## src/rtl/dma_buffer_packer.sv

```systemverilog
// dma_buffer_packer
// Read-side buffer for the DMA read path. Full-width memory words are queued
// in a small word FIFO and handed to the write side one element at a time
// (byte, halfword, word or doubleword), sign- or zero-extended to the word
// width, starting at a configurable byte offset inside the first word.
//
// Ports
//   clk_i, rst_ni        clock, asynchronous active-low reset
//   start_i              latches data_type_i / sign_ext_i / src_offset_i
//   data_type_i          0 word, 1 halfword, 2 byte, 3 doubleword (64-bit only)
//   sign_ext_i           1 sign-extend element, 0 zero-extend
//   src_offset_i         start byte within the first word
//   flush_i              synchronous clear of FIFO and byte pointer
//   push_i, push_data_i  word write from the read master
//   full_o, alm_full_o   FIFO full / count >= FIFO_DEPTH-1
//   pop_i                consume current element
//   empty_o, data_o      element availability and extended element
//   count_o              words stored
module dma_buffer_packer #(
   parameter int DATA_WIDTH = 32,
   parameter int FIFO_DEPTH = 4,
   parameter int OFF_W      = $clog2(DATA_WIDTH/8)
) (
   input  logic                            clk_i,
   input  logic                            rst_ni,
   input  logic                            start_i,
   input  logic [1:0]                      data_type_i,
   input  logic                            sign_ext_i,
   input  logic [OFF_W-1:0]                src_offset_i,
   input  logic                            flush_i,
   input  logic                            push_i,
   input  logic [DATA_WIDTH-1:0]           push_data_i,
   output logic                            full_o,
   output logic                            alm_full_o,
   input  logic                            pop_i,
   output logic                            empty_o,
   output logic [DATA_WIDTH-1:0]           data_o,
   output logic [$clog2(FIFO_DEPTH+1)-1:0] count_o
);

   localparam int BYTES = DATA_WIDTH / 8;
   localparam int AW    = (FIFO_DEPTH > 1) ? $clog2(FIFO_DEPTH) : 1;
   localparam int CNT_W = $clog2(FIFO_DEPTH + 1);

   // Element size is kept as log2(bytes): 0=byte, 1=half, 2=word, 3=dword.
   function automatic logic [1:0] type_to_lg(input logic [1:0] dt);
      logic [1:0] lg;
      case (dt)
         2'd1:    lg = 2'd1;
         2'd2:    lg = 2'd0;
         2'd3:    lg = (DATA_WIDTH == 64) ? 2'd3 : 2'd2;
         default: lg = 2'd2;
      endcase
      return lg;
   endfunction

   // Select bytes [ptr +: 2**lg] of the word and extend to the full width.
   function automatic logic [DATA_WIDTH-1:0] extend_elem(
      input logic [DATA_WIDTH-1:0] word,
      input logic [OFF_W-1:0]      ptr,
      input logic [1:0]            lg,
      input logic                  sx
   );
      logic [DATA_WIDTH-1:0] sh;
      logic [DATA_WIDTH-1:0] res;
      logic                  fill;
      int                    nbits;
      sh    = word >> {ptr, 3'b000};
      nbits = 8 << lg;
      if (nbits > DATA_WIDTH) nbits = DATA_WIDTH;
      fill  = sx & sh[nbits-1];
      for (int i = 0; i < DATA_WIDTH; i++) begin
         res[i] = (i < nbits) ? sh[i] : fill;
      end
      return res;
   endfunction

   logic [DATA_WIDTH-1:0] mem_q [FIFO_DEPTH];
   logic [AW-1:0]         wr_ptr_q, wr_ptr_d;
   logic [AW-1:0]         rd_ptr_q, rd_ptr_d;
   logic [CNT_W-1:0]      count_q, count_d;
   logic [OFF_W-1:0]      byte_ptr_q, byte_ptr_d;
   logic [1:0]            esize_lg_q, esize_lg_d;
   logic                  sext_q, sext_d;

   logic                  push_ok, pop_ok, end_word, retire, mem_we;
   logic [OFF_W:0]        esize_cur, esize_new;
   logic [1:0]            new_lg;
   logic [OFF_W-1:0]      aligned_off;

   assign empty_o    = (count_q == '0);
   assign full_o     = (count_q == CNT_W'(FIFO_DEPTH));
   assign alm_full_o = (count_q >= CNT_W'(FIFO_DEPTH - 1));
   assign count_o    = count_q;
   assign data_o     = empty_o ? '0
                     : extend_elem(mem_q[rd_ptr_q], byte_ptr_q, esize_lg_q, sext_q);

   always_comb begin
      new_lg      = type_to_lg(data_type_i);
      esize_new   = (OFF_W+1)'(1) << new_lg;
      esize_cur   = (OFF_W+1)'(1) << esize_lg_q;
      // Clearing the low bits aligns the offset down to the element size;
      // a full-word element masks the whole offset away.
      aligned_off = src_offset_i & ~(esize_new[OFF_W-1:0] - OFF_W'(1));
      push_ok     = push_i & ~full_o;
      pop_ok      = pop_i & ~empty_o;
      end_word    = (({1'b0, byte_ptr_q} + esize_cur) == (OFF_W+1)'(BYTES));
      retire      = pop_ok & end_word;
      mem_we      = push_ok & ~flush_i;
   end

   always_comb begin
      wr_ptr_d   = wr_ptr_q;
      rd_ptr_d   = rd_ptr_q;
      count_d    = count_q;
      byte_ptr_d = byte_ptr_q;
      esize_lg_d = esize_lg_q;
      sext_d     = sext_q;

      if (start_i) begin
         esize_lg_d = new_lg;
         sext_d     = sign_ext_i;
      end

      if (flush_i) begin
         wr_ptr_d   = '0;
         rd_ptr_d   = '0;
         count_d    = '0;
         byte_ptr_d = '0;
      end else begin
         if (pop_ok) begin
            if (end_word) begin
               rd_ptr_d   = rd_ptr_q + AW'(1);
               byte_ptr_d = '0;
            end else begin
               byte_ptr_d = byte_ptr_q + esize_cur[OFF_W-1:0];
            end
         end
         if (push_ok) wr_ptr_d = wr_ptr_q + AW'(1);
         case ({push_ok, retire})
            2'b10:   count_d = count_q + CNT_W'(1);
            2'b01:   count_d = count_q - CNT_W'(1);
            default: count_d = count_q;
         endcase
      end

      // A new transfer starts at its aligned offset, also when flushing.
      if (start_i) byte_ptr_d = aligned_off;
   end

   // Control state
   always_ff @(posedge clk_i or negedge rst_ni) begin
      if (!rst_ni) begin
         wr_ptr_q   <= '0;
         rd_ptr_q   <= '0;
         count_q    <= '0;
         byte_ptr_q <= '0;
         esize_lg_q <= 2'd2;
         sext_q     <= 1'b0;
      end else begin
         wr_ptr_q   <= wr_ptr_d;
         rd_ptr_q   <= rd_ptr_d;
         count_q    <= count_d;
         byte_ptr_q <= byte_ptr_d;
         esize_lg_q <= esize_lg_d;
         sext_q     <= sext_d;
      end
   end

   // Word storage; contents are qualified by count, so no reset is needed
   always_ff @(posedge clk_i) begin
      if (mem_we) mem_q[wr_ptr_q] <= push_data_i;
   end

endmodule

```

## config.mk

```make
export PLATFORM = ihp-sg13g2
export DESIGN_NAME = dma_buffer_packer
export DESIGN_NICKNAME = d
export VERILOG_FILES = /design/src/rtl/dma_buffer_packer.sv
export SDC_FILE = /design/constraint.sdc
export NUM_CORES = 1
export LEC_CHECK = 0
export ABC_AREA = 1
export BUFFER_PORTS_ARGS = -buffer_cell sg13g2_buf_2
export CAP_MARGIN = 20
export CORE_MARGIN = 25
export CORE_UTILIZATION = 30
export DETAILED_ROUTE_END_ITERATION = 10
export GPL_TIMING_DRIVEN = 1
export PLACE_DENSITY_LB_ADDON = 0.25
export SLEW_MARGIN = 20
export SYNTH_ARGS = -nofsm -noshare
export SYNTH_HDL_FRONTEND = slang
export SYNTH_SLANG_ARGS = --single-unit
```

## constraint.sdc

```tcl
create_clock -name clk_i -period 1.8 [get_ports clk_i]
set_clock_uncertainty 0.15 [all_clocks]
set_input_delay 0.45 -clock clk_i [delete_from_list [all_inputs] [get_ports clk_i]]
set_output_delay 0.45 -clock clk_i [all_outputs]
set_load 0.1 [all_outputs]
```

## ihp-sg13g2_excerpts/config.mk

```make
# Excerpt of ihp-sg13g2/config.mk
# A value set with ?= is a default, which the design's own settings replace.
export DONT_USE_CELLS += \
sg13g2_lgcp_1 \
sg13g2_sighold \
sg13g2_slgcp_1 \
sg13g2_dfrbp_2
export MIN_ROUTING_LAYER    ?= Metal2
export MAX_ROUTING_LAYER    ?= Metal5
```

## ihp-sg13g2_excerpts/tech.lef

```lef
# Excerpt of ihp-sg13g2/lef/sg13g2_tech.lef
LAYER Metal2
  TYPE ROUTING ;
  DIRECTION VERTICAL ;
  PITCH 0.48 ;
  WIDTH 0.20 ;
END Metal2
LAYER Metal3
  TYPE ROUTING ;
  DIRECTION HORIZONTAL ;
  PITCH 0.42 ;
  WIDTH 0.20 ;
END Metal3
LAYER Metal4
  TYPE ROUTING ;
  DIRECTION VERTICAL ;
  PITCH 0.48 ;
  WIDTH 0.20 ;
END Metal4
LAYER Metal5
  TYPE ROUTING ;
  DIRECTION HORIZONTAL ;
  PITCH 0.42 ;
  WIDTH 0.20 ;
END Metal5
# Excerpt of ihp-sg13g2/lef/sg13g2_stdcell.lef
SITE CoreSite
  CLASS CORE ;
  SIZE 0.48 BY 3.78 ;
END CoreSite
```

## ihp-sg13g2_excerpts/setRC.tcl

```tcl
# Excerpt of ihp-sg13g2/setRC.tcl
# kohm/um and pF/um, for estimates until the routed wires are extracted.
set_layer_rc -layer Metal2 -resistance 2.53519E-03 -capacitance 1.69121E-04
set_layer_rc -layer Metal3 -resistance 1.54329E-03 -capacitance 1.82832E-04
set_layer_rc -layer Metal4 -resistance 6.31424E-04 -capacitance 1.66454E-04
set_layer_rc -layer Metal5 -resistance 6.84051E-04 -capacitance 8.57431E-05
set_wire_rc -signal -resistance 2.07259E-03 -capacitance 1.73072E-04
set_wire_rc -clock -resistance 2.48603E-03 -capacitance 1.44812E-04
```

## ihp-sg13g2_excerpts/cells.lib

```liberty
/* An excerpt, not the whole library; the values are those that the flow read. It holds, for a
   selection of cell families, the type with the most instances after synthesis (run 1). It also
   covers part of the worst setup path after synthesis (run 1). Delay tables are given for some arcs
   of that path, cut to the rows and columns near its slews and loads. Of an arc's conditions, only
   those that set its delay on the path are kept. Further tables are examples, with their first few
   index points only. Other cells, attributes and tables are omitted. */
/* ihp-sg13g2/lib/sg13g2_stdcell_typ_1p20V_25C.lib */
library (sg13g2_stdcell_typ_1p20V_25C) {
  delay_model : table_lookup;
  capacitive_load_unit (1,pf);
  leakage_power_unit : "1pW";
  time_unit : "1ns";
  voltage_unit : "1V";
  nom_temperature : 25;
  nom_voltage : 1.2;
  operating_conditions (sg13g2_stdcell_typ_1p20V_25C) {
    process : 1;
    temperature : 25;
    voltage : 1.2;
  }
  power_lut_template (POWER_7x7ds1) {
    variable_1 : input_transition_time;
    variable_2 : total_output_net_capacitance;
  }
  lu_table_template (TIMING_DELAY_7x7ds1) {
    variable_1 : input_net_transition;
    variable_2 : total_output_net_capacitance;
  }
  power_lut_template (passive_POWER_7x1ds1) {
    variable_1 : input_transition_time;
  }
  cell (sg13g2_a21oi_1) {
    area : 9.072;
    pin (Y) {
      direction : "output";
      function : "!((A1*A2)+B1)";
      timing () {
        related_pin : "B1";
        timing_sense : negative_unate;
        timing_type : combinational;
        when : "(A1 * !A2)";
        cell_rise (TIMING_DELAY_7x7ds1) {
          index_1 ("0.174, 0.3294, 0.6408");
          index_2 ("0.0648, 0.108, 0.18");
          values ( \
            "0.488213, 0.738568, 1.15557", \
            "0.56081, 0.811394, 1.22783", \
            "0.695059, 0.958079, 1.3774" \
          );
        }
      }
    }
    pin (A1) {
      direction : "input";
      capacitance : 0.00301392;
    }
    pin (A2) {
      direction : "input";
      capacitance : 0.00304949;
    }
    pin (B1) {
      direction : "input";
      capacitance : 0.00287829;
    }
  }
  cell (sg13g2_buf_1) {
    area : 7.2576;
    pin (X) {
      direction : "output";
      function : "A";
      timing () {
        related_pin : "A";
        timing_sense : positive_unate;
        timing_type : combinational;
        cell_fall (TIMING_DELAY_7x7ds1) {
          index_1 ("0.0186, 0.0966");
          index_2 ("0.108, 0.18");
          values ( \
            "0.296146, 0.455843", \
            "0.330515, 0.491617" \
          );
        }
      }
    }
    pin (A) {
      direction : "input";
      capacitance : 0.00226339;
    }
  }
  cell (sg13g2_dfrbpq_1) {
    area : 48.9888;
    cell_leakage_power : 510.516;
    pin (Q) {
      direction : "output";
      function : "IQ";
      timing () {
        related_pin : "CLK";
        timing_sense : non_unate;
        timing_type : rising_edge;
        cell_rise (TIMING_DELAY_7x7ds1) {
          index_1 ("0.0186, 0.0966");
          index_2 ("0.108, 0.18");
          values ( \
            "0.456284, 0.655461", \
            "0.494267, 0.693571" \
          );
        }
      }
    }
    pin (CLK) {
      direction : "input";
      capacitance : 0.00276968;
      internal_power () {
        rise_power (passive_POWER_7x1ds1) {
          index_1 ("0.0186, 0.0966, 0.174");
          values ( \
            "0.0110468, 0.0106605, 0.0106869" \
          );
        }
      }
    }
    pin (D) {
      direction : "input";
      capacitance : 0.00141962;
    }
    pin (RESET_B) {
      direction : "input";
      capacitance : 0.00508666;
    }
    ff (IQ,IQN) {
      clear : "RESET_B'";
      clocked_on : "CLK";
      next_state : "D";
    }
  }
  cell (sg13g2_inv_1) {
    area : 5.4432;
    pin (Y) {
      direction : "output";
      function : "!(A)";
      timing () {
        related_pin : "A";
        timing_sense : negative_unate;
        timing_type : combinational;
        cell_fall (TIMING_DELAY_7x7ds1) {
          index_1 ("0.0186, 0.0966, 0.174");
          index_2 ("0.001, 0.0234, 0.039");
          values ( \
            "0.0198838, 0.0721482, 0.106608", \
            "0.0396842, 0.11785, 0.155482", \
            "0.0504068, 0.151895, 0.196172" \
          );
        }
      }
    }
    pin (A) {
      direction : "input";
      capacitance : 0.00286745;
    }
  }
  cell (sg13g2_nand2_1) {
    area : 7.2576;
    cell_leakage_power : 81.2456;
    pin (Y) {
      direction : "output";
      function : "!(A*B)";
      timing () {
        related_pin : "A";
        timing_sense : negative_unate;
        timing_type : combinational;
        cell_rise (TIMING_DELAY_7x7ds1) {
          index_1 ("0.0186, 0.0966, 0.174");
          index_2 ("0.001, 0.0234");
          values ( \
            "0.022718, 0.0868603", \
            "0.0437056, 0.129513", \
            "0.0541793, 0.163308" \
          );
        }
      }
    }
    pin (A) {
      direction : "input";
      capacitance : 0.00288593;
    }
    pin (B) {
      direction : "input";
      capacitance : 0.00297812;
    }
  }
  cell (sg13g2_nor2_2) {
    area : 10.8864;
    pin (Y) {
      direction : "output";
      function : "!(A+B)";
      timing () {
        related_pin : "A";
        timing_sense : negative_unate;
        timing_type : combinational;
        cell_fall (TIMING_DELAY_7x7ds1) {
          index_1 ("0.3294, 0.6408, 1.263");
          index_2 ("0.001, 0.0234, 0.039");
          values ( \
            "0.0821447, 0.160538, 0.196736", \
            "0.107761, 0.21851, 0.269656", \
            "0.140389, 0.295625, 0.369342" \
          );
        }
      }
    }
    pin (A) {
      direction : "input";
      capacitance : 0.00580332;
    }
    pin (B) {
      direction : "input";
      capacitance : 0.00560432;
    }
  }
  cell (sg13g2_o21ai_1) {
    area : 9.072;
    cell_leakage_power : 126.64;
    pin (Y) {
      direction : "output";
      function : "!((A1+A2)*B1)";
      internal_power () {
        related_pin : "B1";
        rise_power (POWER_7x7ds1) {
          index_1 ("0.0186, 0.0966, 0.174");
          index_2 ("0.001, 0.0234, 0.039");
          values ( \
            "0.00172614, 0.00224959, 0.00224182", \
            "0.00156982, 0.00200902, 0.00204874", \
            "0.00172095, 0.00186158, 0.00200056" \
          );
        }
      }
    }
    pin (A1) {
      direction : "input";
      capacitance : 0.00337155;
    }
    pin (A2) {
      direction : "input";
      capacitance : 0.0033406;
    }
    pin (B1) {
      direction : "input";
      capacitance : 0.00320963;
    }
  }
}
```

# Word level (Yosys, flattened, before mapping)
# Memories as Yosys holds them, arrays and structs flattened.
# Cells that the tools add are included.
[classes]
n_addsub = 8
n_lt_le_gt_ge = 35
n_eq_ne = 6
n_shift = 4
n_mux = 51
bitwise = 10
reduce_logical = 7
[ops]
columns = ["op", "n"]
rows = [
  ["$lt 6x32->1 const A", 16],
  ["$lt 5x32->1 const A", 8],
  ["$lt 4x32->1 const A", 4],
  ["$lt 3x32->1 const A", 2],
  ["$mux 32", 2],
  ["$mux 1", 36],
  ["$gt 32x7->1 const B", 1],
  ["$lt 1x32->1 const A", 1],
  ["$lt 2x32->1 const A", 1],
  ["$lt 32x7->1 const B", 1],
  ["$shl 4x2->32 const A", 1],
  ["$shr 32x5->32", 1],
  ["$sub 32x2->32 const B", 1],
  ["$mux 2", 9],
  ["$eq 3x3->1 const B", 2],
  ["$pmux 3 s2", 1],
  ["$reduce_bool 2->1", 3],
  ["$reduce_bool 3->1", 2],
  ["$and 1x1->1", 5],
  ["$bmux 1 s5", 1],
  ["$add 2x1->2 const B", 2],
  ["$eq 2x1->1 const B", 2],
  ["$eq 2x2->1 const B", 2],
  ["$pmux 2 s2", 1],
  ["other kinds (14)", 16],
]
[totals]
register_bits = 12
ramBits = 128
inputBits = 43
output_inout_bits = 38
wordCells = 128
memories = 1
[memory_table]
columns = ["memory", "words", "word_bits", "read_ports", "rd_clocked_by_memory_dff", "wr", "line", "text"]
rows = [
  ["mem_q", 4, 32, 1, 0, 1, "78", "logic [DATA_WIDTH-1:0] mem_q [FIFO_DEPTH];"],
]

# Logic depth before layout (Yosys ltp)
# Gate-level depths: netlist (run 1).
[depth]
ltp_word = 10
ltp_mapped = 14

# Least setup slack after synthesis (run 1)
# Ideal clock, no wire load.
[synth_timing]
path_kind = "flip-flop to output port"
from = "register count_q[1] (netlist: count_o[1])"
to = "output port data_o[22]"
arrival_time_ps = 1953
required_time_ps = 1200
path_slack_ps = -753
path_stages_with_launch = 6
path_buffers = 1
cell_sequence = "dfrbpq_1 > nor2_2 > nand2_1 > inv_1 > buf_1 > a21oi_1"
[synth_between]
elab_chain_len = 2
[synth_rtl]
columns = ["element", "line", "text"]
rows = [
  ["start, declared", "81", "logic [CNT_W-1:0] count_q, count_d;"],
  ["start signal, assigned", "163", "count_q <= count_d;"],
  ["$logic_not 3->1", "91", "assign empty_o = (count_q == '0);"],
  ["via empty_o", "36", "output logic empty_o,"],
  ["$mux 32", "95", "assign data_o = empty_o ? '0"],
  ["end, declared", "37", "output logic [DATA_WIDTH-1:0] data_o,"],
]
# The timed path passes the listed nets, and every way through them passes these cells.

# Final worst setup path (run 1)
[layout_timing]
from = "register rd_ptr_q[0]"
to = "output port data_o[29]"
[layout_between]
elab_chain_len = 8
[layout_rtl]
columns = ["element", "line", "text"]
rows = [
  ["start, declared", "80", "logic [AW-1:0] rd_ptr_q, rd_ptr_d;"],
  ["start signal, assigned", "162", "rd_ptr_q <= rd_ptr_d;"],
  ["$mem_v2 4x32 *", "n/a", ""],
  ["$shr 32x5->32 *", "68", "sh = word >> {ptr, 3'b000};"],
  ["$bmux 1 s5", "71", "fill = sx & sh[nbits-1];"],
  ["$mux 1 (implied by the code) (2 in a row)", "71", ""],
  ["$and 1x1->1", "71", ""],
  ["$mux 1 *", "73", "res[i] = (i < nbits) ? sh[i] : fill;"],
  ["$mux 32 *", "95", ""],
]
# Mark *: on every way between the ends. The rest lies on a longest branch, timed or not. The select of a mux whose other input is x is not followed.

# Cells and area after synthesis (run 1), for the excerpt's cell types
[synth_cells_by_type]
columns = ["lib_cell", "n", "area_um2"]
rows = [
  ["nand2_1", 206, 1495.1],
  ["o21ai_1", 198, 1796.3],
  ["dfrbpq_1", 140, 6858.4],
  ["inv_1", 87, 473.6],
  ["a21oi_1", 84, 762.0],
  ["buf_1", 17, 123.4],
  ["nor2_2", 5, 54.4],
  ["types not in the excerpt (23)", 191, 2050.2],
  ["all cells", 928, 13613.3],
]

# Slew, load and delay along the worst setup path after synthesis (run 1)
# Ideal clock, no wire load.
[synth_path_start]
path_kind = "flip-flop to output port"
launch_clock_arrival_ns = 0.0000
[synth_path_arcs]
columns = ["lib_cell", "pins", "edges", "in_slew_ns", "load_pF", "arc_delay_ns"]
rows = [
  ["dfrbpq_1", "CLK to Q", "rise to rise", 0.0000, 0.1116, 0.4572],
  ["nor2_2", "A to Y", "rise to fall", 0.4568, 0.0116, 0.1358],
  ["nand2_1", "A to Y", "fall to rise", 0.1005, 0.0206, 0.1205],
  ["inv_1", "A to Y", "rise to fall", 0.1066, 0.0131, 0.0850],
  ["buf_1", "A to X", "fall to fall", 0.0617, 0.1280, 0.3596],
  ["a21oi_1", "B1 to Y", "fall to rise", 0.3942, 0.1000, 0.7950],
]
[synth_path_end]
arrival_time_ns = 1.9532
required_time_ns = 1.2000
path_slack_ns = -0.7532

==> impl.org, run 1 <==
** Layout
- Counting the fill cells in the layout gives 2680.
- 0 antenna diodes ended up in the layout.
- Fraction of layout instances using a drive strength above 1 :: 21.25%
- Synthesis-to-finish area growth :: 42.90%
- Final core occ :: 44.11%
- Leading cell type in the layout, fill and taps excluded :: sg13g2_o21ai_1
- Most frequent cells in the layout :: 198 x sg13g2_o21ai_1, 189 x sg13g2_nand2_1, 135 x sg13g2_dfrbpq_1
- Fin nets :: 1340
- Number of cells in the finished layout apart from fillers :: 1308

** Timing
- The max-fanout violation count is 1.
- Hold slack :: 0.1112 ns
- Derived from the worst setup path, the maximum achievable clock frequency is 416.7 MHz.
- Worst Slack Setup Final :: -0.6001 ns
- Shortest clock period the worst path allows after layout :: 2.400 ns
- Setup repair after global routing could not meet its margin everywhere.
- Setup violations remaining at the end of the flow were counted as 32.
- The final max-slew violation count is 0.
- For the pin with the worst max-slew slack, the measured transition is 0.2712 ns.
- Final number of hold-violating endpoints :: 0
- Total Neg Setup Slack :: -16.69 ns
- After layout, the worst path uses 133.3% of the clock period.
- Normalized max-slew margin :: 89.19%

** Global route
- Antenna violations before repair :: 0
- Overflow left after global routing :: 0
- First-pass GRT wire length :: 49650 um
- Vias in the first global route :: 7296
- Total global-route track usage :: 6.275%
- Entering global routing, the biggest net connects 17 pins.

** Placement
- Port buffering added 80 buffers.
- OpenSTA, run right after detailed placement, puts the worst setup slack at -0.2413 ns.
- Post-placement cell count :: 1238
- Detailed placement ended at an HPWL of 25880 um.
- At the end of routability-driven placement, the weighted congestion stood at 0.5095.

** Worst setup path
- The critical path crosses 12 cells after its start point.
- Classification of the worst setup path :: register to primary output
- Worst setup EP type :: primary output
- On the worst path, the slowest cell contributes a delay of 0.20 ns.
- End point of the critical path :: data_o[29]
- The signal on the critical path passes through buf_2, nand2_1, nand3_1, nand3_1, nor2b_2, nor2_2, nor2b_2, nand2_2, nand3_1, buf_4, a21oi_2, buf_16.
- In this design, the largest share of critical-path delay is due to simple AND/OR/NAND/NOR gates.
- In this run the worst setup path begins at rd_ptr_q[0]$_DFFE_PN0P_.
- In this run the critical register-to-register path is captured at mem_q[3][2]$_DFFE_PP_.
- Worst R2R Start :: count_o[0]$_DFFE_PN0P_
- Reg2Reg Depth :: 11
- The number of buffers and inverters on the critical path is 3.
- Maximum fanout along the worst path :: 6
- By instance count, the cell type seen most on the critical path is sg13g2_nand3_1.
- Library cell contributing the largest single delay on the critical path :: sg13g2_dfrbpq_2
- Kind of start point of the critical path :: register
- Data required time of the critical path :: 1.20 ns
- CP arrival :: 1.80 ns
- Slack of the worst reg-to-reg path :: 0.23 ns

** Logic synthesis
- Share of the synthesized area in the top cell type :: 50.38%
- Synthesized area :: 13610 um2
- Biggest area contributors in the synthesized netlist :: sg13g2_dfrbpq_1 50%, sg13g2_o21ai_1 13%, sg13g2_nand2_1 11%
- Predominant post-synthesis flop cell :: sg13g2_dfrbpq_1
- Synth cell types :: 30
- For this run, the number of Yosys warnings is 1.
- After synthesis, the mean cell area works out to 14.67 um2.
- Counting flops and latches in the post-synthesis netlist gives 140.
- Summed over all instances, the cell type with the most area after synthesis is sg13g2_dfrbpq_1.
- Post-synthesis sequential area ratio :: 50.38%
- Synthesized netlist cell count :: 928

** Power and ir drop
- Cell internal power was estimated by the tool at 10.39 mW.
- Relative contribution of the clock network to total power :: 26.2%
- Switching part of the total power :: 28.97%
- Part of the power in registers :: 41.2%
- Highest ir drop seen on vdd :: 0.01037 V
- Part of the total power dissipated in combinational logic :: 32.6%
- For this design the total switching power over the nets is 4.240 mW.
- Total power density per cell area :: 752.3 nW/um2
- LEAKAGE :: 1695 nW

** Clock tree
- Clock insertion delay at the later pin of the skew report :: 0.37 ns
- Counting every sink on the clock net gives 140.
- Clk buf depth :: 3
- TritonCTS built the clock tree.
- The H-tree was split into 5 levels.
- TritonCTS created 49 clock buffers.
- Clock-pin slew was measured on the worst setup and hold paths at 0.02 ns.
- CTS placed an instance of sg13g2_buf_8 at the clock tree root.

** Floorplanning
- The flow inserted 0 tap cells.
- Once the floorplan was initialized, standard cells occupied 30.86% of the core.
- The core region is 44110 um2.
- The floorplan step set the die height to 263.0 um.
- The die is 263.0 um wide.
- The floorplan step defined a die boundary enclosing 69180 um2.
- In this run the count of I/O pins placed on the die edge is 81.
- The floorplan has 55 rows.

** Drt
- Post-route ant nets :: 0
- After the first detailed-routing iteration, the DRC count stood at 270.
- The pre-antenna-repair detailed-routing pass consisted of 4 iterations.
- WL per Instance :: 24.95 um
- Drt via density :: 5.351
- # DRC :: 0
- The final layout contains routed wiring with a total length of 32640 um.
- The final route contains 6999 vias.

** Status
- Violated checks :: max-fanout violations, negative setup slack
- Result of the run :: finished, violations left

** Min path
- Hold crit path type :: input pin to register

** Job
- Number of max-cap violations :: 0
[what timing repair did]
| action | in CTS | in global routing |
|---|---|---|
| endpoints found under the setup margin | 33 | 33 |
| pin swaps | 22 | 16 |
| hold buffers | 0 | 0 |
| resized for setup | 36 | 12 |
| setup buffers | 5 | 5 |
[final cells by class]
type / instances / area (um2) / area share [%]
clock buffer: 50 / 1511 / 7.769
clock inverter: 12 / 65.32 / 0.3358
inverter: 95 / 555.2 / 2.854
multi-input combinational: 625 / 5655 / 29.07
sequential: 140 / 6868 / 35.30
tie: 128 / 929.0 / 4.775
timing repair buffer: 258 / 3870 / 19.89
[synth_stat cells (6+ instances only)]
cell type / instances
sg13g2_buf_2: 27
sg13g2_dfrbpq_1: 140
sg13g2_nor2_1: 24
sg13g2_mux2_1: 7
sg13g2_nand2_1: 206
sg13g2_inv_1: 87
sg13g2_buf_8: 10
sg13g2_buf_4: 13
sg13g2_nand3_1: 48
sg13g2_nand2b_1: 14
sg13g2_o21ai_1: 198
sg13g2_buf_1: 17
sg13g2_a21oi_1: 84
sg13g2_nor2b_1: 10
sg13g2_inv_2: 6
[worst min path at each step]
stage | slack (ns) | cells past startpoint | start | endpoint
global placement | 0.13 | 2 | mem_q[3][9]$_DFFE_PP_ | mem_q[3][9]$_DFFE_PP_
finish | 0.11 | 2 | flush_i | rd_ptr_q[1]$_DFFE_PN0P_
floorplan | 0.11 | 2 | mem_q[1][3]$_DFFE_PP_ | mem_q[1][3]$_DFFE_PP_
CTS | 0.09 | 2 | flush_i | rd_ptr_q[1]$_DFFE_PN0P_
global route | 0.07 | 2 | flush_i | rd_ptr_q[1]$_DFFE_PN0P_
detailed placement | 0.13 | 2 | mem_q[1][5]$_DFFE_PP_ | mem_q[1][5]$_DFFE_PP_
[cells by family after synthesis]
| group | Yosys count | share of synthesized area [%] |
|---|---|---|
| DFF | 140 | 50.38 |
| muxes | 7 | 0.9330 |
| other | 1 | 0.05331 |
| buffers and inverters | 162 | 9.836 |
| and+or+nand+nor | 322 | 18.66 |
| AOI/OAI and AO/OA | 293 | 19.82 |
| xor gates and xnor gates | 3 | 0.3199 |
[metrics by stage]
step                total power [mW]  area, um2
CTS                            14.67      19370
finish                         14.64      19450
global route                   15.27      19450
detailed placement             10.69      17550
global placement               10.67      17550
floorplan                      8.624      14950
[registers in the layout, summed over array words and instances (netlist names)]
register    flops
byte_ptr_q      2
count_o         3
esize_lg_q      2
mem_q         128
rd_ptr_q        2
sext_q          1
wr_ptr_q        2
[power by group through the flow]
stage	Sequential (mW)	Combinational, mW	Clock, mW
after floorplan	5.98	2.65	0
after global placement	6.06	4.60	0
after detailed placement	6.06	4.63	0
after CTS	6.04	4.75	3.88
after global routing	6.12	5.11	4.04
final	6.03	4.77	3.84
[metal layers]
metal	global-route usage, %	up-vias	wire, um
Metal2	15.26	3118	17370
Metal3	10.33	94	14700
Metal1	-	3787	-
Metal5	0	-	0
Metal4	0	0	571
Power figures use the tool's default switching activity.
==> run 2, diff against run 1 <==
--- a/config.mk
+++ b/config.mk
@@ -13,6 +13,7 @@
 export DETAILED_ROUTE_END_ITERATION = 10
 export GPL_TIMING_DRIVEN = 1
 export PLACE_DENSITY_LB_ADDON = 0.25
+export SETUP_SLACK_MARGIN = 0.15
 export SLEW_MARGIN = 20
 export SYNTH_ARGS = -nofsm -noshare
 export SYNTH_HDL_FRONTEND = slang
==> run 2 against run 1 <==
Against the previous run:
- maximum frequency is 0.98% higher
- count of clock-buffer cells in the layout stayed put
- hold slack worse by 0.021 ns
- global-route usage hardly changed
- setup slack better by 0.023 ns
- largest cell class unchanged
- die area stayed put
- wire length is 0.77% higher
- non-clock buffer count is 16 higher
- first-iteration DRC count is 13% higher
- the flow still finishes with violations (max-fanout violations, negative setup slack)
- utilization is 0.77 points higher
- sequential power is 0.7% higher
- final cell count is 1.2% higher
==> impl.org, run 2 (synthesis results as in run 1) <==
** Worst setup path
- Most frequent CP cell :: sg13g2_nand3_1
- Kind of start point of the critical path :: register
- Reg2Reg Depth :: 11
- Worst R2R Start :: byte_ptr_q[0]$_DFFE_PN0P_
- Of all nets on the critical path, the largest fanout is 8.
- Crit path buf inv count :: 5
- CP arrival :: 1.78 ns
- Worst R2R End :: count_o[2]$_DFFE_PN0P_
- Longest individual stage delay on the worst path :: 0.24 ns
- Classification of the worst setup path :: register to primary output
- Worst setup EP type :: primary output
- The largest individual stage delay along the critical path comes from the cell sg13g2_dfrbpq_2.
- Cell family with most CP delay :: simple AND/OR/NAND/NOR gates
- Cell chain of the critical path :: buf_8, buf_8, nand2_1, nand3_1, nand3_1, nand3_1, nand3_1, nand2_2, nand3_1, buf_4, buf_16, a21oi_2, buf_16
- The critical path starts at rd_ptr_q[0]$_DFFE_PN0P_.
- Slack of the worst reg-to-reg path :: 0.28 ns
- Data on the critical path is required at its endpoint by 1.20 ns.

** Drt
- # DRC :: 0
- The count of nets left with antenna violations once routing finished came out at 0.
- After detailed routing, the number of vias per cell comes to 5.384.
- The detailed router placed 7129 vias in this run.
- The first routing iteration left 305 violations.
- After detailed routing, the average wire length per cell comes to 24.84 um.
- Aggregate routed wire length :: 32890 um
- 1st-pass router iterations :: 4

** Global route
- First-pass GRT wire length :: 50180 um
- Entering global routing, the biggest net connects 17 pins.
- Vias in the first global route :: 7446
- Global routing finished with a remaining overflow of 0.
- Across every metal layer, demand over resource in global routing totals 6.313%.
- The number of antenna violations at the first check in global routing was 0.

** Min path
- Hold path endpoint :: rd_ptr_q[1]$_DFFE_PN0P_
- Worst Min Path Start :: flush_i
- The worst hold path was traced through 2 stages.
- The worst hold path belongs to the class input pin to register.

** Status
- Violated checks :: max-fanout violations, negative setup slack
- Result of the run :: finished, violations left

** Floorplanning
- The die is 263.0 um tall.
- Initial Util :: 30.86%
- Core Rows :: 55
- Die Footprint :: 69180 um2
- Boundary pin count :: 81
- Number of well taps :: 0
- From left edge to right edge, the die measures 263.0 um.
- The total area inside the core boundary comes to 44110 um2.

** Clock tree
- Number of sinks driven by the clock tree :: 140
- Master cell of the clock root buffer :: sg13g2_buf_8
- TritonCTS built the clock tree.
- Clk buf depth :: 3
- Number of H-tree branching levels :: 5
- TritonCTS created 49 clock buffers.
- The later pin in the worst-skew pair is clocked with a latency of 0.37 ns.
- After clock tree synthesis, the clock-pin slew on the worst setup and hold paths is 0.03 ns.

** Power and ir drop
- Across the VDD grid, the largest voltage drop is 0.03449 V.
- Summed over all cells, the static leakage comes to 1673 nW.
- Total power density per cell area :: 745.7 nW/um2
- The design draws 14.76 mW.

** Timing
- Shortest clock period the worst path allows after layout :: 2.377 ns
- Maximum clock rate :: 420.7 MHz
- Setup repair after global routing could not meet its margin everywhere.
- Once routing completed, OpenROAD measured the worst setup slack at -0.5768 ns.
- Setup violations remaining at the end of the flow were counted as 32.
- Hold timing on the final database bottoms out at a slack of 0.08985 ns.
- The worst pin sits at a relative slew slack of 89.64%.
- The final max-slew violation count is 0.
- The final hold violation count came to 0.
- The max-fanout violation count was 1.
- Dividing the final minimum period by the clock period gives 132.0%.
- At the pin with the least slew margin, the transition time is 0.2599 ns.

** Layout
- The register with the most flip-flops in the layout has 128 of them.
- Number of antenna repair diodes :: 0
- The library cells used most frequently in the layout, excluding fill and tap cells, are 198 x sg13g2_o21ai_1, 144 x sg13g2_nand2_1, 135 x sg13g2_dfrbpq_1.
- Number of cells in the finished layout apart from fillers :: 1324
- Count of filler cells inserted in the layout :: 2688
- Sequential cell area :: 6868 um2
- Fraction of layout instances using a drive strength above 1 :: 25.00%
- Area of the multi-input gates :: 5835 um2
- The area growth from synthesis to layout is 45.38%.
- For this run, the post-layout net count is 1356.
- Leaving out fill and tap cells, the most frequent cell in the layout is sg13g2_o21ai_1.
- Most flop-heavy register :: mem_q

** Placement
- Detailed placement finished with a half-perimeter wire length of 25850 um.
- Prior to clock tree synthesis, the placed netlist has a worst setup slack of -0.3503 ns.
- The congestion estimate from routability-driven global placement came to 0.5019.
- Buffers on Ports :: 80
- Post-placement cell count :: 1234

** Job
- The tool flagged a number of max-cap violations equal to 0.
[run 2: changes by cell type in the layout (fill, tap and decap cells not counted), moves of 3 or more]
cell,previous run,this run
sg13g2_buf_16,50,54
sg13g2_a21oi_2,27,30
sg13g2_buf_8,60,52
sg13g2_buf_1,111,124
sg13g2_nand2_1,189,144
sg13g2_buf_2,68,74
sg13g2_a21oi_1,58,55
sg13g2_nand2_2,22,67
[run 2: layout make-up]
class                           instances  area share (%)
Clock inverter                         12          0.3300
Clock buffer                           50           7.637
Timing Repair Buffer                  274           20.34
Tie cell                              128           4.694
Sequential cell                       140           34.70
Multi-Input combinational cell        625           29.48
Inverter                               95           2.814
[run 2: report_power, final]
group	internal (mW)	switching (mW)	total, mW
registers	5.65	0.421	6.07
clock network	2.66	1.16	3.82
logic	2.16	2.72	4.87
[run 2: worst max-delay path by stage]
stage | endpoint | cells past startpoint
after global placement | data_o[10] | 10
final | data_o[29] | 13
after detailed placement | data_o[10] | 10
after CTS | data_o[10] | 11
after floorplan | data_o[1] | 8
after global routing | data_o[29] | 15
[run 2: repair_timing]
action,in CTS,in global routing
hold buffers,0,0
pin swaps,39,13
resized for setup,69,15
setup buffers,17,11
setup endpoints to repair,36,74
hold endpoints to repair,0,0
[run 2: stage by stage]
stage / area, um2 / util (%) / TNS, ns
6_report: 19790 / 44.87 / -17.07
2_1_floorplan: 15480 / - / -3.650
3_5_place_dp: 17460 / 39.59 / -8.834
4_1_cts: 19640 / 44.52 / -17.29
5_1_grt: 19790 / 44.87 / -21.00
3_3_place_gp: 17450 / 39.57 / -8.128
[run 2: routing by layer]
| metal | vias to the layer above | routed length (um) | GRT usage [%] |
|---|---|---|---|
| Metal1 | 3821 | - | - |
| Metal2 | 3206 | 17840 | 15.72 |
| Metal3 | 102 | 14320 | 10.05 |
| Metal4 | 0 | 723 | 0.06249 |
| Metal5 | - | 0 | 0 |
==> run 3, diff against run 2 <==
==> constraint.sdc (replaced) <==
create_clock -name clk_i -period 1.8 [get_ports clk_i]
set_clock_uncertainty 0.15 [all_clocks]
set_input_delay 0.09 -clock clk_i [delete_from_list [all_inputs] [get_ports clk_i]]
set_output_delay 0.09 -clock clk_i [all_outputs]
set_load 0.1 [all_outputs]
==> run 3 against run 2 <==
Against the previous run:
- largest cell class unchanged
- wire length fell by 1.7%
- clock power barely moved
- total power fell by 0.87%
- critical path depth rose by 1
- the flow still finishes with violations (max-fanout violations, negative setup slack)
==> impl.org, run 3 (synthesis results as in run 1) <==
** Status
- Result of the run :: finished, violations left
- The checks that failed: max-fanout violations, negative setup slack.

** Drt
- For this block, wires on Metal2 add up to 17470 um.
- For this run, design rule violations remaining after detail routing come to 0.
- Dividing the detail-routed wire length by the instance count gives 24.42 um.
- Aggregate routed wire length :: 32330 um
- Wire length on Metal4 :: 808 um
- Post-route ant nets :: 0
- WL Metal3 :: 14060 um
- The routed layout has 7065 vias.
- Dividing the detail-routed via count by the number of cells gives 5.336.
- Before antenna repair, the detailed router went through 4 iterations.
- Iteration-0 DRC count of the detailed router :: 251

** Layout
- Leading cell type in the layout, fill and taps excluded :: sg13g2_o21ai_1
- At the end of the flow, the number of nets in the layout was 1356.
- Most flop-heavy register :: mem_q
- The filler cells instantiated in the layout total 2676.
- Area of the multi-input gates :: 5850 um2
- The sequential cells in the finished layout cover a total of 6871 um2.
- The register with the most flip-flops in the layout has 128 of them.
- The repair_antennas step left the layout with diodes totalling 0.
- Fraction of layout instances using a drive strength above 1 :: 25.53%
- In the layout the commonest cells are 198 x sg13g2_o21ai_1, 143 x sg13g2_nand2_1, 133 x sg13g2_dfrbpq_1.
- Compared with the post-synthesis result, the final layout area differs by 47.58%.

** Power and ir drop
- Highest ir drop seen on vdd :: 0.01176 V
- In this run the static leakage power is 1662 nW.
- Total power density per cell area :: 728.1 nW/um2

** Timing
- Maximum clock rate :: 490.3 MHz
- The tightest hold path in the finished design has a slack of 0.1210 ns.
- The max-fanout violation count came to 1.
- In this run the tightest slew margin relative to its limit is 88.40%.
- The final max-slew violation count came to 0.
- Worst Slack Setup Final :: -0.2395 ns
- Unrepaired setup endpoints after global routing :: yes
- Worst-margin pin slew :: 0.2909 ns
- Shortest clock period the worst path allows after layout :: 2.040 ns
- Final number of hold-violating endpoints :: 0
- Setup violations, final :: 32
- Total Neg Setup Slack :: -5.861 ns
- Of the available clock period, the critical path in the final layout requires 113.3%.

** Worst setup path
- The worst setup path is of the register to primary output kind.
- Maximum fanout along the worst path :: 8
- Setup slack on the worst reg-to-reg path comes out at 0.29 ns.
- STA puts the critical path data arrival time at 1.80 ns.
- The worst setup path is launched from a register.
- Worst setup EP type :: primary output
- For the worst setup path, the data required time is 1.56 ns.
- Worst R2R Start :: count_o[0]$_DFFE_PN0P_
- The critical path starts at rd_ptr_q[0]$_DFFE_PN0P_.

** Placement
- Before CTS, the worst setup slack after placement is 0.04176 ns.
- Buffers on Ports :: 80
- Half-perimeter wire length after placement :: 25200 um
- Final weighted congestion of routability-driven global placement :: 0.5105

** Clock tree
- Clock-pin slew of the registers on the worst-case setup and hold paths :: 0.03 ns
- Number of H-tree branching levels :: 5
- Clock tree from TritonCTS :: built
- In this run the clock root is driven by a sg13g2_buf_8.
- Clk buf depth :: 3
- Number of buffers created by CTS :: 49
- For the worst-skew pair, the clock arrives at the later sink with an insertion delay of 0.37 ns.
- The tree built by TritonCTS fans out to 140 sinks.

** Global route
- For this run the aggregate overflow at the end of global routing stands at 0.
- Vias in the first global route :: 7353
- Total global-route track usage :: 6.267%
- Entering global routing, the biggest net connects 17 pins.
- First-pass GRT wire length :: 49840 um
- The number of antenna violations at the first check in global routing came to 0.

** Floorplanning
- In this run the vertical extent of the chip is 263.0 um.
- Horizontal die dimension :: 263.0 um
- Die Footprint :: 69180 um2
- Number of well taps :: 0
- Once the floorplan was initialized, standard cells occupied 30.86% of the core.
- In this run the core area contains 55 standard-cell rows.
- The core region is 44110 um2.
- During I/O placement, the number of pins put on the boundary was 81.

** Min path
- In this run the most critical hold path is launched from flush_i.
- Hold crit path type :: input pin to register

** Job
- The tool flagged a number of max-cap violations equal to 0.
-- run 3: cell types whose count changed in the layout (fill, tap and decap cells not counted), sizes merged --
cell / before / now
buf: 324 / 277
dlygate4sd3: 0 / 47
-- run 3: metrics by stage --
step	instance area [um2]	util, %	total power, mW	cells
6_report	20090	45.55	14.63	1324
2_1_floorplan	15450	-	8.750	1055
5_1_grt	20090	45.55	15.26	1324
4_1_cts	19960	45.25	14.65	1315
3_3_place_gp	17040	38.62	10.52	1178
3_5_place_dp	17040	38.62	10.56	1178
-- run 3: where the power goes --
part | switching [mW] | internal, mW | total, mW
Combinational | 2.67 | 2.08 | 4.75
Sequential | 0.414 | 5.65 | 6.06
Clock | 1.16 | 2.66 | 3.82
Total | 4.24 | 10.4 | 14.6
-- run 3: critical path, cell delays in order (launching register included) --
cell and delay [ns]:
sg13g2_dfrbpq_2 0.19, sg13g2_buf_8 0.09, sg13g2_inv_8 0.03, sg13g2_buf_1 0.06
sg13g2_nand2_1 0.04, sg13g2_nand3_1 0.07, sg13g2_nand3_1 0.08, sg13g2_nor2b_1 0.10
sg13g2_nor2_2 0.09, sg13g2_nor2b_2 0.05, sg13g2_nand2_2 0.04, sg13g2_nand3_1 0.12
sg13g2_buf_2 0.14, sg13g2_a21oi_2 0.18, sg13g2_buf_16 0.15
-- run 3: per-layer routing --
metal,GRT usage (%),vias up,part of all wire [%]
Metal4,0.1125,0,2.5
Metal3,10.13,89,43
Metal1,-,3812,-
Metal2,15.37,3164,54
Metal5,0,-,0
-- run 3: layout make-up --
type,instances,area share [%]
timing repair buffer,274,21.43
inverter,95,2.782
clock buffer,50,7.523
tie,128,4.624
multi-input combinational,625,29.12
clock inverter,12,0.3251
sequential,140,34.20
-- run 3: path summary, 6_finish.rpt --
kind / to / depth (start not counted)
setup reg to reg: mem_q[1][4]$_DFFE_PP_ / 12
hold reg to reg: mem_q[2][14]$_DFFE_PP_ / 2
setup / recovery: data_o[29] / 14
hold / removal: rd_ptr_q[1]$_DFFE_PN0P_ / 3
max in group asynchronous: wr_ptr_q[0]$_DFFE_PN0P_ / 3
min in group asynchronous: count_o[0]$_DFFE_PN0P_ / 2
-- run 3: repair_timing --
action	4_1_cts	5_1_grt
gates resized for setup	73	18
pin swaps	35	19
hold buffers	47	0
setup endpoints to repair	33	71
setup buffers	28	9
endpoints found under the hold margin	144	0
